**config.mk**
```make
export PLATFORM = ihp-sg13g2
export DESIGN_NAME = dp_ram_port_a_arbiter
export DESIGN_NICKNAME = d
export VERILOG_FILES = /design/src/rtl/dp_ram_port_a_arbiter.sv
export SDC_FILE = /design/constraint.sdc
export NUM_CORES = 1
export LEC_CHECK = 0
export BUFFER_PORTS_ARGS = -buffer_cell sg13g2_buf_2
export CAP_MARGIN = 20
export CORE_ASPECT_RATIO = 0.75
export CORE_UTILIZATION = 52
export CTS_CLUSTER_SIZE = 8
export DETAILED_ROUTE_END_ITERATION = 10
export GPL_TIMING_DRIVEN = 0
export HOLD_SLACK_MARGIN = 0.05
export PLACE_DENSITY_LB_ADDON = 0.05
export SLEW_MARGIN = 5
export SYNTH_ARGS = -nofsm -noshare
export SYNTH_HDL_FRONTEND = slang
export SYNTH_SLANG_ARGS = --single-unit
```
**constraint.sdc**
```tcl
create_clock -name CLK -period 2.45 [get_ports CLK]
set_clock_uncertainty 0.15 [all_clocks]
set_input_delay 0.245 -clock CLK [delete_from_list [all_inputs] [get_ports CLK]]
set_output_delay 0.245 -clock CLK [all_outputs]
set_load 0.03 [all_outputs]
```
**src/rtl/dp_ram_port_a_arbiter.sv**
```systemverilog
// dp_ram_port_a_arbiter
//   Round-robin arbiter that shares port A of the dual-port RAM among
//   NUM_REQ requesters. Each requester issues single-word reads or writes
//   over a REQ/ACK handshake. Every output is registered, and the RAM-side
//   outputs drive the port A pins directly.
//
//   Optional feature: define RAM_ARB_LOCK_EN to add the LOCK input. When it
//   is defined, an owner that holds LOCK and REQ is regranted at
//   re-arbitration, without masking or rotation.
//
// Ports
//   CLK, RST        clock; synchronous active-high reset
//   REQ, REQ_WE     per-requester request and write (1) / read (0) select
//   REQ_ADDR/DATA   packed per-requester address / write data
//   LOCK            (RAM_ARB_LOCK_EN only) per-requester bus lock
//   ACK             one-cycle pulse: the request is issued to the RAM this cycle
//   GNT             one-hot owner of the current or last access; 0 when idle
//   RD_VALID        one-cycle pulse to the read requester, together with RD_DATA
//   RD_DATA         read data shared by all requesters
//   RAM_ADDR/DI/WE  port A address, write data and write enable
//   RAM_DO          port A read data, valid the cycle after the address
module dp_ram_port_a_arbiter #(
  parameter int NUM_REQ    = 4,
  parameter int DATA_WIDTH = 8,
  parameter int ADDR_WIDTH = 8
) (
  input  logic                          CLK,
  input  logic                          RST,
  input  logic [NUM_REQ-1:0]            REQ,
  input  logic [NUM_REQ-1:0]            REQ_WE,
  input  logic [NUM_REQ*ADDR_WIDTH-1:0] REQ_ADDR,
  input  logic [NUM_REQ*DATA_WIDTH-1:0] REQ_DATA,
`ifdef RAM_ARB_LOCK_EN
  input  logic [NUM_REQ-1:0]            LOCK,
`endif
  output logic [NUM_REQ-1:0]            ACK,
  output logic [NUM_REQ-1:0]            GNT,
  output logic [NUM_REQ-1:0]            RD_VALID,
  output logic [DATA_WIDTH-1:0]         RD_DATA,
  output logic [ADDR_WIDTH-1:0]         RAM_ADDR,
  output logic [DATA_WIDTH-1:0]         RAM_DI,
  output logic                          RAM_WE,
  input  logic [DATA_WIDTH-1:0]         RAM_DO
);

  localparam int IDX_W = (NUM_REQ > 1) ? $clog2(NUM_REQ) : 1;

  typedef enum logic [1:0] {IDLE, ISSUE, RDATA} state_t;

  state_t                  state_q, state_d;
  logic [IDX_W-1:0]        last_q, last_d;
  logic [NUM_REQ-1:0]      ack_q, ack_d;
  logic [NUM_REQ-1:0]      gnt_q, gnt_d;
  logic [NUM_REQ-1:0]      rd_valid_q, rd_valid_d;
  logic [DATA_WIDTH-1:0]   rd_data_q, rd_data_d;
  logic [ADDR_WIDTH-1:0]   ram_addr_q, ram_addr_d;
  logic [DATA_WIDTH-1:0]   ram_di_q, ram_di_d;
  logic                    ram_we_q, ram_we_d;

  logic [NUM_REQ-1:0]      elig;
  logic [IDX_W:0]          win;
  logic                    lock_hold;
  logic                    grant_any;
  logic [IDX_W-1:0]        sel_idx;
  logic [NUM_REQ-1:0]      sel_onehot;
  logic                    arb_point;
  logic                    load;

  // Returns {found, index}: the first set bit of elig, searching from last+1 and wrapping.
  function automatic logic [IDX_W:0] rr_pick(input logic [NUM_REQ-1:0] req_v,
                                             input logic [IDX_W-1:0]   last);
    logic [IDX_W:0]   res;
    logic [IDX_W-1:0] pos;
    int               idx;
    res = '0;
    for (int i = 1; i <= NUM_REQ; i++) begin
      idx = (int'(last) + i) % NUM_REQ;
      pos = IDX_W'(idx);
      if (!res[IDX_W] && req_v[pos]) res = {1'b1, pos};
    end
    return res;
  endfunction

  // The requester acked this cycle still holds REQ and must not win again at once.
  assign elig = REQ & ~ack_q;
  assign win  = rr_pick(elig, last_q);

  // The owner's index always equals last_q, so a locked regrant reuses last_q.
`ifdef RAM_ARB_LOCK_EN
  assign lock_hold = |(gnt_q & LOCK & REQ);
`else
  assign lock_hold = 1'b0;
`endif

  assign grant_any = lock_hold | win[IDX_W];
  assign sel_idx   = lock_hold ? last_q : win[IDX_W-1:0];

  // The ISSUE cycle of a read cannot re-arbitrate: the RAM address must stay held.
  assign arb_point = (state_q == IDLE) || (state_q == RDATA) ||
                     ((state_q == ISSUE) && ram_we_q);
  assign load      = arb_point && grant_any;

  always_ff @(posedge CLK) begin
    if (RST) begin
      state_q    <= IDLE;
      last_q     <= IDX_W'(NUM_REQ - 1);
      ack_q      <= '0;
      gnt_q      <= '0;
      rd_valid_q <= '0;
      rd_data_q  <= '0;
      ram_addr_q <= '0;
      ram_di_q   <= '0;
      ram_we_q   <= 1'b0;
    end else begin
      state_q    <= state_d;
      last_q     <= last_d;
      ack_q      <= ack_d;
      gnt_q      <= gnt_d;
      rd_valid_q <= rd_valid_d;
      rd_data_q  <= rd_data_d;
      ram_addr_q <= ram_addr_d;
      ram_di_q   <= ram_di_d;
      ram_we_q   <= ram_we_d;
    end
  end

  always_comb begin
    state_d = IDLE;
    if (load)
      state_d = ISSUE;
    else if ((state_q == ISSUE) && !ram_we_q)
      state_d = RDATA;
  end

  always_comb begin
    ack_d      = '0;
    rd_valid_d = '0;
    rd_data_d  = rd_data_q;
    gnt_d      = gnt_q;
    last_d     = last_q;
    ram_addr_d = ram_addr_q;
    ram_di_d   = ram_di_q;
    ram_we_d   = ram_we_q;
    sel_onehot = '0;
    sel_onehot[sel_idx] = 1'b1;

    if (state_q == RDATA) begin
      rd_data_d  = RAM_DO;
      rd_valid_d = gnt_q;
    end

    if (load) begin
      gnt_d      = sel_onehot;
      ack_d      = sel_onehot;
      last_d     = sel_idx;
      ram_addr_d = REQ_ADDR[int'(sel_idx)*ADDR_WIDTH +: ADDR_WIDTH];
      ram_di_d   = REQ_DATA[int'(sel_idx)*DATA_WIDTH +: DATA_WIDTH];
      ram_we_d   = REQ_WE[sel_idx];
    end else if (state_q != IDLE) begin
      ram_we_d = 1'b0;
      // Going idle releases the grant; a read moving to RDATA keeps its owner.
      if (arb_point) gnt_d = '0;
    end
  end

  assign ACK      = ack_q;
  assign GNT      = gnt_q;
  assign RD_VALID = rd_valid_q;
  assign RD_DATA  = rd_data_q;
  assign RAM_ADDR = ram_addr_q;
  assign RAM_DI   = ram_di_q;
  assign RAM_WE   = ram_we_q;

endmodule

```
==> results of run 1 <==
-- state kept, by name (all words and copies together) (netlist names) --
register	flops
RAM_DI	8
RD_VALID	4
ACK	4
RD_DATA	8
state_q	2
RAM_WE	1
last_q	2
GNT	4
RAM_ADDR	8
-- Yosys cell counts --
| cell type | count | area [µm²] |
|---|---|---|
| nand2_1 | 51 | 370 |
| dfrbpq_1 | 41 | 2010 |
| mux2_1 | 33 | 599 |
| a22oi_1 | 18 | 195 |
| a21oi_1 | 13 | 118 |
| nor2_1 | 8 | 58.1 |
| inv_1 | 7 | 38.1 |
| nand2b_1 | 6 | 54.4 |
| nor2b_1 | 6 | 54.4 |
| and2_1 | 5 | 45.4 |
| buf_8 | 5 | 118 |
| nor3_1 | 5 | 45.4 |
| a21o_1 | 3 | 38.1 |
| buf_1 | 3 | 21.8 |
| buf_4 | 3 | 43.5 |
| nand3b_1 | 3 | 38.1 |
| a221oi_1 | 2 | 29.0 |
| nor2_2 | 2 | 21.8 |
| nor2b_2 | 2 | 25.4 |
| nor4_1 | 2 | 21.8 |
| or2_1 | 2 | 18.1 |
| buf_2 | 1 | 9.07 |
| mux4_1 | 1 | 38.1 |
| nand2b_2 | 1 | 14.5 |
| nand3_1 | 1 | 9.07 |
| nor4_2 | 1 | 21.8 |
| o21ai_1 | 1 | 9.07 |
| tiehi | 1 | 7.26 |
-- critical path, delay by kind of cell, from the launching register on --
kind | cells | cell delay (ns)
AO/OA/AOI/OAI | 3 | 0.50
buffers and inverters | 3 | 0.53
flip-flops | 1 | 0.20
AND/OR/NAND/NOR | 3 | 0.30
-- metal layers --
layer,up-vias,routed length (µm)
Metal1,1159,-
Metal3,49,4630
Metal2,955,5550
Metal4,0,212
Metal5,-,0
-- power breakdown --
group | internal, mW | switching [mW]
Clock | 0.143 | 0.155
Combinational | 0.306 | 0.325
Sequential | 1.05 | 0.0396
-- final timing paths --
check / endpoint / cells past startpoint
setup reg to reg: RAM_DI[4] / 9
hold / removal: RAM_DI[3] / 2
hold reg to reg: RAM_DI[3] / 2
setup / recovery: RAM_DI[4] / 9
-- metrics by stage --
stage,std cells,worst slack (ns)
2_1_floorplan,267,1.09
3_3_place_gp,385,0.903
4_1_cts,422,0.655
5_1_grt,422,0.442
3_5_place_dp,397,0.566
6_report,422,0.653
-- area by class of cell --
type	instances	share of cell area (%)
Buffer	12	3.30
Clock buffer	9	2.24
Clock inverter	7	0.653
Inverter	7	0.653
Multi-Input combinational cell	166	31.3
Sequential cell	41	34.4
Tie cell	41	5.10
Timing Repair Buffer	139	22.4
-- what timing repair did --
action,4_1_cts,5_1_grt
endpoints found under the setup margin,0,0
hold endpoints to repair,9,0
hold buffers,9,0
-- cells by family (layout without fill, tap and decap cells) --
family / Yosys count / in the layout / share of synthesized area [%]
and+or+nand+nor: 95 / 95 / 19.6
DFF: 41 / 41 / 49.3
other: 1 / 41 / 0.178
buffers and inverters: 19 / 174 / 5.66
AOI/OAI and AO/OA: 37 / 37 / 9.57
muxes: 34 / 34 / 15.6
==> flow_summary.json, run 1 <==
{
  "wl_mm": 10.4,
  "cap_violations": 0,
  "grtUsagemetal3_pct": 15.4,
  "drc": 0,
  "core_mm2": 0.00731,
  "grt_pass1_vias": 2377,
  "avgRoutedWirePerCell_um": 24.6,
  "syn_area_per_cell_um2": 17.9,
  "cts_tree": "done",
  "yosysUniqueCellTypes": 28,
  "grt_pass1_wl_mm": 15.9,
  "cpPeakStageDelay_ns": 0.22,
  "seq_area_frac_synth_pct": 49.3,
  "irDropWorstVdd_mv": 2.53,
  "nFillCells": 296,
  "port_buffers": 118,
  "row_count": 19,
  "syn_area_mm2": 0.00407,
  "grt_util_metal4_pct": 0.156,
  "drv_slew": 0,
  "whs_ns": 0.132,
  "worstReg2RegStart": "ACK[0]",
  "nWellTaps": 0,
  "p_per_area_mw_per_mm2": 346,
  "max_slew_margin_pct": 89.6,
  "endpoint_kind": "register",
  "setup-tns-final_ns": 0,
  "drt_iter0_drc": 167,
  "hpwl_mm": 8.65,
  "routed_via_density": 5.13,
  "final_nets": 499,
  "clockRootBuffer": "buf_4",
  "multiInputGateArea_mm2": 0.00183,
  "io_pins": 119,
  "die_h_um": 112,
  "cts_buffer_depth": 2,
  "slowest_stage": "buf_1",
  "critPathMaxFanout": 8,
  "place.gp.congestion": 0.554,
  "htree_levels": 3,
  "post-route-period-util_pct": 73.3,
  "yosys_warnings": 1,
  "finalInstanceArea_mm2": 0.00584,
  "power.leakage_nw": 139,
  "num_antenna_cells": 0,
  "final_util_pct": 79.8,
  "numCtsBuffers": 9,
  "r2r_slack_ns": 0.65,
  "min_path_type": "register to register",
  "hp-start": "RAM_DI[3]",
  "mostFrequentLayoutCell": "buf_2",
  "grt_usage_pct": 9.51,
  "cp_data_required_time_ns": 2.41,
  "total_power_mw": 2.02,
  "vias": 2163,
  "fp.dieW_um": 137,
  "period_needed_ns": 1.80,
  "cts_resized": 0,
  "clkTransAtPathRegs_ns": 0.04,
  "hold_viol": 0,
  "start_util_pct": 55.7,
  "use_metal2_pct": 23.7,
  "drive_gt1_share_pct": 33.6,
  "grt.busiest_layer": "Metal2",
  "cts_sinks": 41,
  "worstPathArrival_ns": 1.76,
  "antenna_found_initial": 0,
  "crit_type": "register to register",
  "synth_cells": 227,
  "tightest_slew_ns": 0.260,
  "placed_cell_area_mm2": 0.00552,
  "dr.pass1.iters": 4,
  "status": "finished clean",
  "seqCellArea_mm2": 0.00201,
  "cp-start-kind": "register",
  "fmax_mhz": 556,
  "crit_top_cell": "buf_1",
  "postCtsSetupBuffers": 0,
  "setup_viol": 0,
  "area_growth_pct": 43.3,
  "mostFrequentLayoutCells": "buf_2, nand2_1, dfrbpq_1, tiehi, mux2_1",
  "cp-startpoint": "ACK[0]",
  "drv_fanout": 0,
  "clk_latency_ns": 0.23,
  "grt_remaining_overflow": 0,
  "antenna_left": 0,
  "dieArea_mm2": 0.0153,
  "synth-seq-cells": 41,
  "rsz0062_at_grt": "no",
  "grt_max_degree": 9,
  "crit_chain": "nand2b_1 > a221oi_1 > o21ai_1 > nor2_2 > buf_1 > buf_8 > buf_1 > a22oi_1 > nand2_1"
}
Note: power is estimated with default switching activity, not from simulation.
==> run 2: changes to the inputs <==
CORE_UTILIZATION = 48   (was 52)
clock period = 1.7 ns   (was 2.45 ns; I/O delays follow)
==> run 2 against run 1 <==
Against the previous run: combinational power is 44% higher; core utilization is 6.7 points lower; global-route usage is 0.92 points lower; final cell count is 0.47% higher; clock power is 45% higher; sequential share of layout area is 0.19 points lower; hold slack worse by 0.059 ns; register-to-register slack worse by 0.53 ns; routed wire length is 4.3% lower; critical path type unchanged.
==> flow_summary.json, run 2 (synthesized netlist as in run 1, its figures left out) <==
{
  "numCtsBuffers": 9,
  "setup-tns-final_ns": 0,
  "wl_mm": 9.94,
  "cts_tree": "done",
  "nFillCells": 387,
  "clkTransAtPathRegs_ns": 0.04,
  "irDropWorstVdd_mv": 5.22,
  "num_antenna_cells": 0,
  "clk_latency_ns": 0.23,
  "antenna_left": 0,
  "dr.pass1.iters": 4,
  "io_pins": 119,
  "min_path_type": "primary input to register",
  "fp.dieW_um": 141,
  "cp-start-kind": "register",
  "fmax_mhz": 633,
  "setup_viol": 0,
  "drv_fanout": 0,
  "endpoint_kind": "register",
  "slowest_stage": "mux2_1",
  "p_per_area_mw_per_mm2": 496,
  "whs_ns": 0.0724,
  "port_buffers": 118,
  "drt_iter0_drc": 103,
  "place.gp.congestion": 0.549,
  "rsz0062_at_grt": "no",
  "avgRoutedWirePerCell_um": 23.5,
  "hold_viol": 0,
  "antenna_found_initial": 0,
  "htree_levels": 3,
  "final_nets": 501,
  "drv_slew": 0,
  "crit_type": "register to register",
  "area_growth_pct": 44.1,
  "dieArea_mm2": 0.0162,
  "routed_via_density": 5.06,
  "core_mm2": 0.00802,
  "final_util_pct": 73.2,
  "cpPeakStageDelay_ns": 0.21,
  "nWellTaps": 0,
  "status": "finished clean",
  "grt_pass1_wl_mm": 15.2,
  "post-route-period-util_pct": 92.9,
  "max_slew_margin_pct": 90.8,
  "grt_pass1_vias": 2303,
  "clockRootBuffer": "buf_4",
  "cp_data_required_time_ns": 1.66,
  "drive_gt1_share_pct": 35.4,
  "period_needed_ns": 1.58,
  "placed_cell_area_mm2": 0.00552,
  "finalInstanceArea_mm2": 0.00587,
  "drc": 0,
  "cap_violations": 0,
  "grt_remaining_overflow": 0,
  "cts_sinks": 41,
  "mostFrequentLayoutCell": "buf_2",
  "vias": 2147,
  "grt_max_degree": 9,
  "mostFrequentLayoutCells": "buf_2, nand2_1, dfrbpq_1, tiehi, mux2_1",
  "cts_buffer_depth": 2,
  "place_ws_ns": -0.103,
  "grt_usage_pct": 8.58,
  "die_h_um": 115,
  "fin_ws_ns": 0.121,
  "total_power_mw": 2.91,
  "worstPathArrival_ns": 1.54,
  "fin_cells": 424,
  "tightest_slew_ns": 0.232,
  "power.leakage_nw": 173,
  "hpwl_mm": 8.33,
  "critPathMaxFanout": 8,
  "start_util_pct": 50.8,
  "dp.cells": 397,
  "crit_chain": "nor2b_1 > a21o_1 > a21o_1 > buf_4 > buf_4 > buf_1 > mux2_1 > a22oi_1 > nand2_1",
  "row_count": 20
}
[run 2: cell count changes in the layout (fill, tap and decap cells not counted)]
| cell | change |
|---|---|
| nand2b_1 | -1 |
| nand2b_2 | +1 |
| buf_2 | +7 |
| buf_1 | -5 |
[run 2: worst paths after layout]
check / from / end / slack (ns) / cells past startpoint
max: ACK[0] / RAM_ADDR[0] / 0.12 / 9
min: REQ_ADDR[10] / RAM_ADDR[2] / 0.07 / 4
max reg2reg: ACK[0] / RAM_ADDR[0] / 0.12 / 9
min reg2reg: GNT[2] / RD_VALID[2] / 0.13 / 2
[run 2: layer usage]
metal | up-vias | GRT usage, % | part of all wire (%) | routed length [µm]
Metal1 | 1169 | - | - | -
Metal2 | 936 | 20.9 | 53 | 5250
Metal3 | 42 | 14.3 | 46 | 4540
Metal4 | 0 | 0 | 1.5 | 151
Metal5 | - | 0 | 0 | 0
[run 2: area by class of cell]
| class | instances | area [µm²] | area share (%) |
|---|---|---|---|
| repair buffers | 141 | 1330 | 22.7 |
| plain buffers | 12 | 192 | 3.28 |
| flip-flops and latches | 41 | 2010 | 34.2 |
| tie cells | 41 | 298 | 5.07 |
| multi-input cells | 166 | 1830 | 31.2 |
| inverters | 7 | 38.1 | 0.649 |
| clock inverters | 7 | 38.1 | 0.649 |
| clock buffers | 9 | 131 | 2.23 |
[run 2: report_power, final]
part	internal (mW)	switching, mW
registers	1.51	0.0572
clock network	0.207	0.224
logic	0.453	0.457
[run 2: critical path, delay by kind of cell, from the launching register on]
| kind | cells | cell delay [ns] |
|---|---|---|
| AND/OR/NAND/NOR | 2 | 0.18 |
| buffers and inverters | 3 | 0.39 |
| flip-flops | 1 | 0.20 |
| AO/OA/AOI/OAI | 3 | 0.34 |
| multiplexers | 1 | 0.21 |
[run 2: repair_timing]
action | CTS | global route
hold buffers | 9 | 0
pin swaps | 1 | 2
gates resized for setup | 1 | 7
hold endpoints to repair | 9 | 0
setup buffers | 1 | 1
setup endpoints to repair | 8 | 17
==> run 3: changes to the inputs <==
CORE_MARGIN = 20   (was not set)
GPL_ROUTABILITY_DRIVEN = 0   (was not set)
==> run 3 against run 2 <==
Against the previous run: critical path depth unchanged; sequential share of layout area about the same; hold slack about the same; largest cell class unchanged.
==> flow_summary.json, run 3 (synthesized netlist as in run 1, its figures left out) <==
{
  "clockRootBuffer": "buf_4",
  "start_util_pct": 50.8,
  "crit_type": "register to register",
  "core_mm2": 0.00802,
  "final_util_pct": 73.3,
  "fin_ws_ns": 0.120,
  "cp_data_required_time_ns": 1.66,
  "seqCellArea_mm2": 0.00201,
  "port_buffers": 118,
  "io_pins": 119,
  "fp.dieW_um": 146,
  "cts_sinks": 41,
  "dieArea_mm2": 0.0175,
  "drv_slew": 0,
  "tightest_slew_ns": 0.245,
  "nWellTaps": 0,
  "place_ws_ns": -0.113,
  "clk_latency_ns": 0.23,
  "clkTransAtPathRegs_ns": 0.05,
  "mostFrequentLayoutCells": "buf_2, nand2_1, dfrbpq_1, tiehi, mux2_1",
  "p_per_area_mw_per_mm2": 496,
  "hpwl_mm": 8.75,
  "avgRoutedWirePerCell_um": 24.6,
  "grt_remaining_overflow": 0,
  "num_antenna_cells": 0,
  "critPathMaxFanout": 8,
  "setup_viol": 0,
  "dr.pass1.iters": 4,
  "worstPathArrival_ns": 1.54,
  "hold_viol": 0,
  "fmax_mhz": 633,
  "vias": 2145,
  "endpoint_kind": "register",
  "cts_buffer_depth": 2,
  "grt_usage_pct": 8.15,
  "irDropWorstVdd_mv": 5.01,
  "grt_max_degree": 9,
  "drt_iter0_drc": 126,
  "cp-startpoint": "ACK[0]",
  "cap_violations": 0,
  "setup-tns-final_ns": 0,
  "wl_mm": 10.4,
  "die_h_um": 120,
  "power.leakage_nw": 169,
  "multiInputGateArea_mm2": 0.00183,
  "final_nets": 502,
  "worstReg2RegStart": "ACK[0]",
  "antenna_left": 0,
  "grt_pass1_wl_mm": 15.3,
  "routed_via_density": 5.05,
  "area_growth_pct": 44.3,
  "max_slew_margin_pct": 90.2,
  "grt_pass1_vias": 2247,
  "status": "finished clean",
  "drv_fanout": 0,
  "min_path_type": "primary input to register",
  "mostFrequentLayoutCell": "buf_2",
  "htree_levels": 3,
  "row_count": 20,
  "drc": 0,
  "hp-start": "REQ_ADDR[17]",
  "numCtsBuffers": 9,
  "antenna_found_initial": 0,
  "cts_tree": "done",
  "drive_gt1_share_pct": 34.6,
  "rsz0062_at_grt": "no",
  "nFillCells": 402,
  "post-route-period-util_pct": 92.9,
  "period_needed_ns": 1.58,
  "cp-start-kind": "register"
}
==> run 3: cell count changes in the layout (fill, tap and decap cells not counted) <==
| cell | delta |
|---|---|
| buf_1 | +2 |
| dlygate4sd3_1 | +1 |
| buf_2 | -2 |
| nand2b_2 | -1 |
| nand2b_1 | +1 |
==> run 3: final cells by class <==
type,instances,area share [%]
Buffer,12,3.27
Clock buffer,9,2.22
Clock inverter,7,0.649
Inverter,7,0.649
Multi-Input combinational cell,166,31.1
Sequential cell,41,34.2
Tie cell,41,5.06
Timing Repair Buffer,142,22.9
==> run 3: final timing paths <==
path	endpoint	slack, ns	cells after the start
min reg2reg	RAM_ADDR[6]	0.13	2
max	RAM_DI[4]	0.12	9
min	RAM_ADDR[1]	0.07	4
max reg2reg	RAM_DI[4]	0.12	9
==> run 3: routing by layer <==
layer	vias up	GRT usage, %	routed length [µm]
Metal5	-	0	0
Metal3	33	13.6	4930
Metal1	1168	-	-
Metal2	944	19.9	5290
Metal4	0	0	225
==> run 3: power breakdown <==
part | internal, mW | switching [mW]
Sequential | 1.51 | 0.0583
Clock | 0.207 | 0.230
Combinational | 0.450 | 0.461
==> run 3: worst max-delay path, cell delays in order, from the launching register on <==
cell and delay (ns):
dfrbpq_1 0.20, nand2b_1 0.13, a221oi_1 0.20, o21ai_1 0.14, nor2_2 0.10, buf_2 0.16, buf_8 0.11, buf_2 0.13
a22oi_1 0.10, nand2_1 0.05
==> run 3: through the flow <==
| step | power [mW] | hold WS [ns] | std cells | area [µm²] |
|---|---|---|---|---|
| finish | 2.92 | 0.0723 | 425 | 5880 |
| global route | 3.05 | 0.0522 | 425 | 5880 |
| CTS | 2.93 | 0.0535 | 423 | 5840 |
| detailed placement | 2.48 | 0.123 | 397 | 5520 |
| global placement | 2.43 | 0.118 | 385 | 5430 |
| floorplan | 2.17 | 0.0862 | 267 | 4360 |
==> run 3: repair_timing <==
item,4_1_cts,5_1_grt
resized for setup,1,4
hold buffers,9,1
endpoints found under the hold margin,10,1
setup endpoints to repair,8,12
pin swaps,1,2
setup buffers,1,1
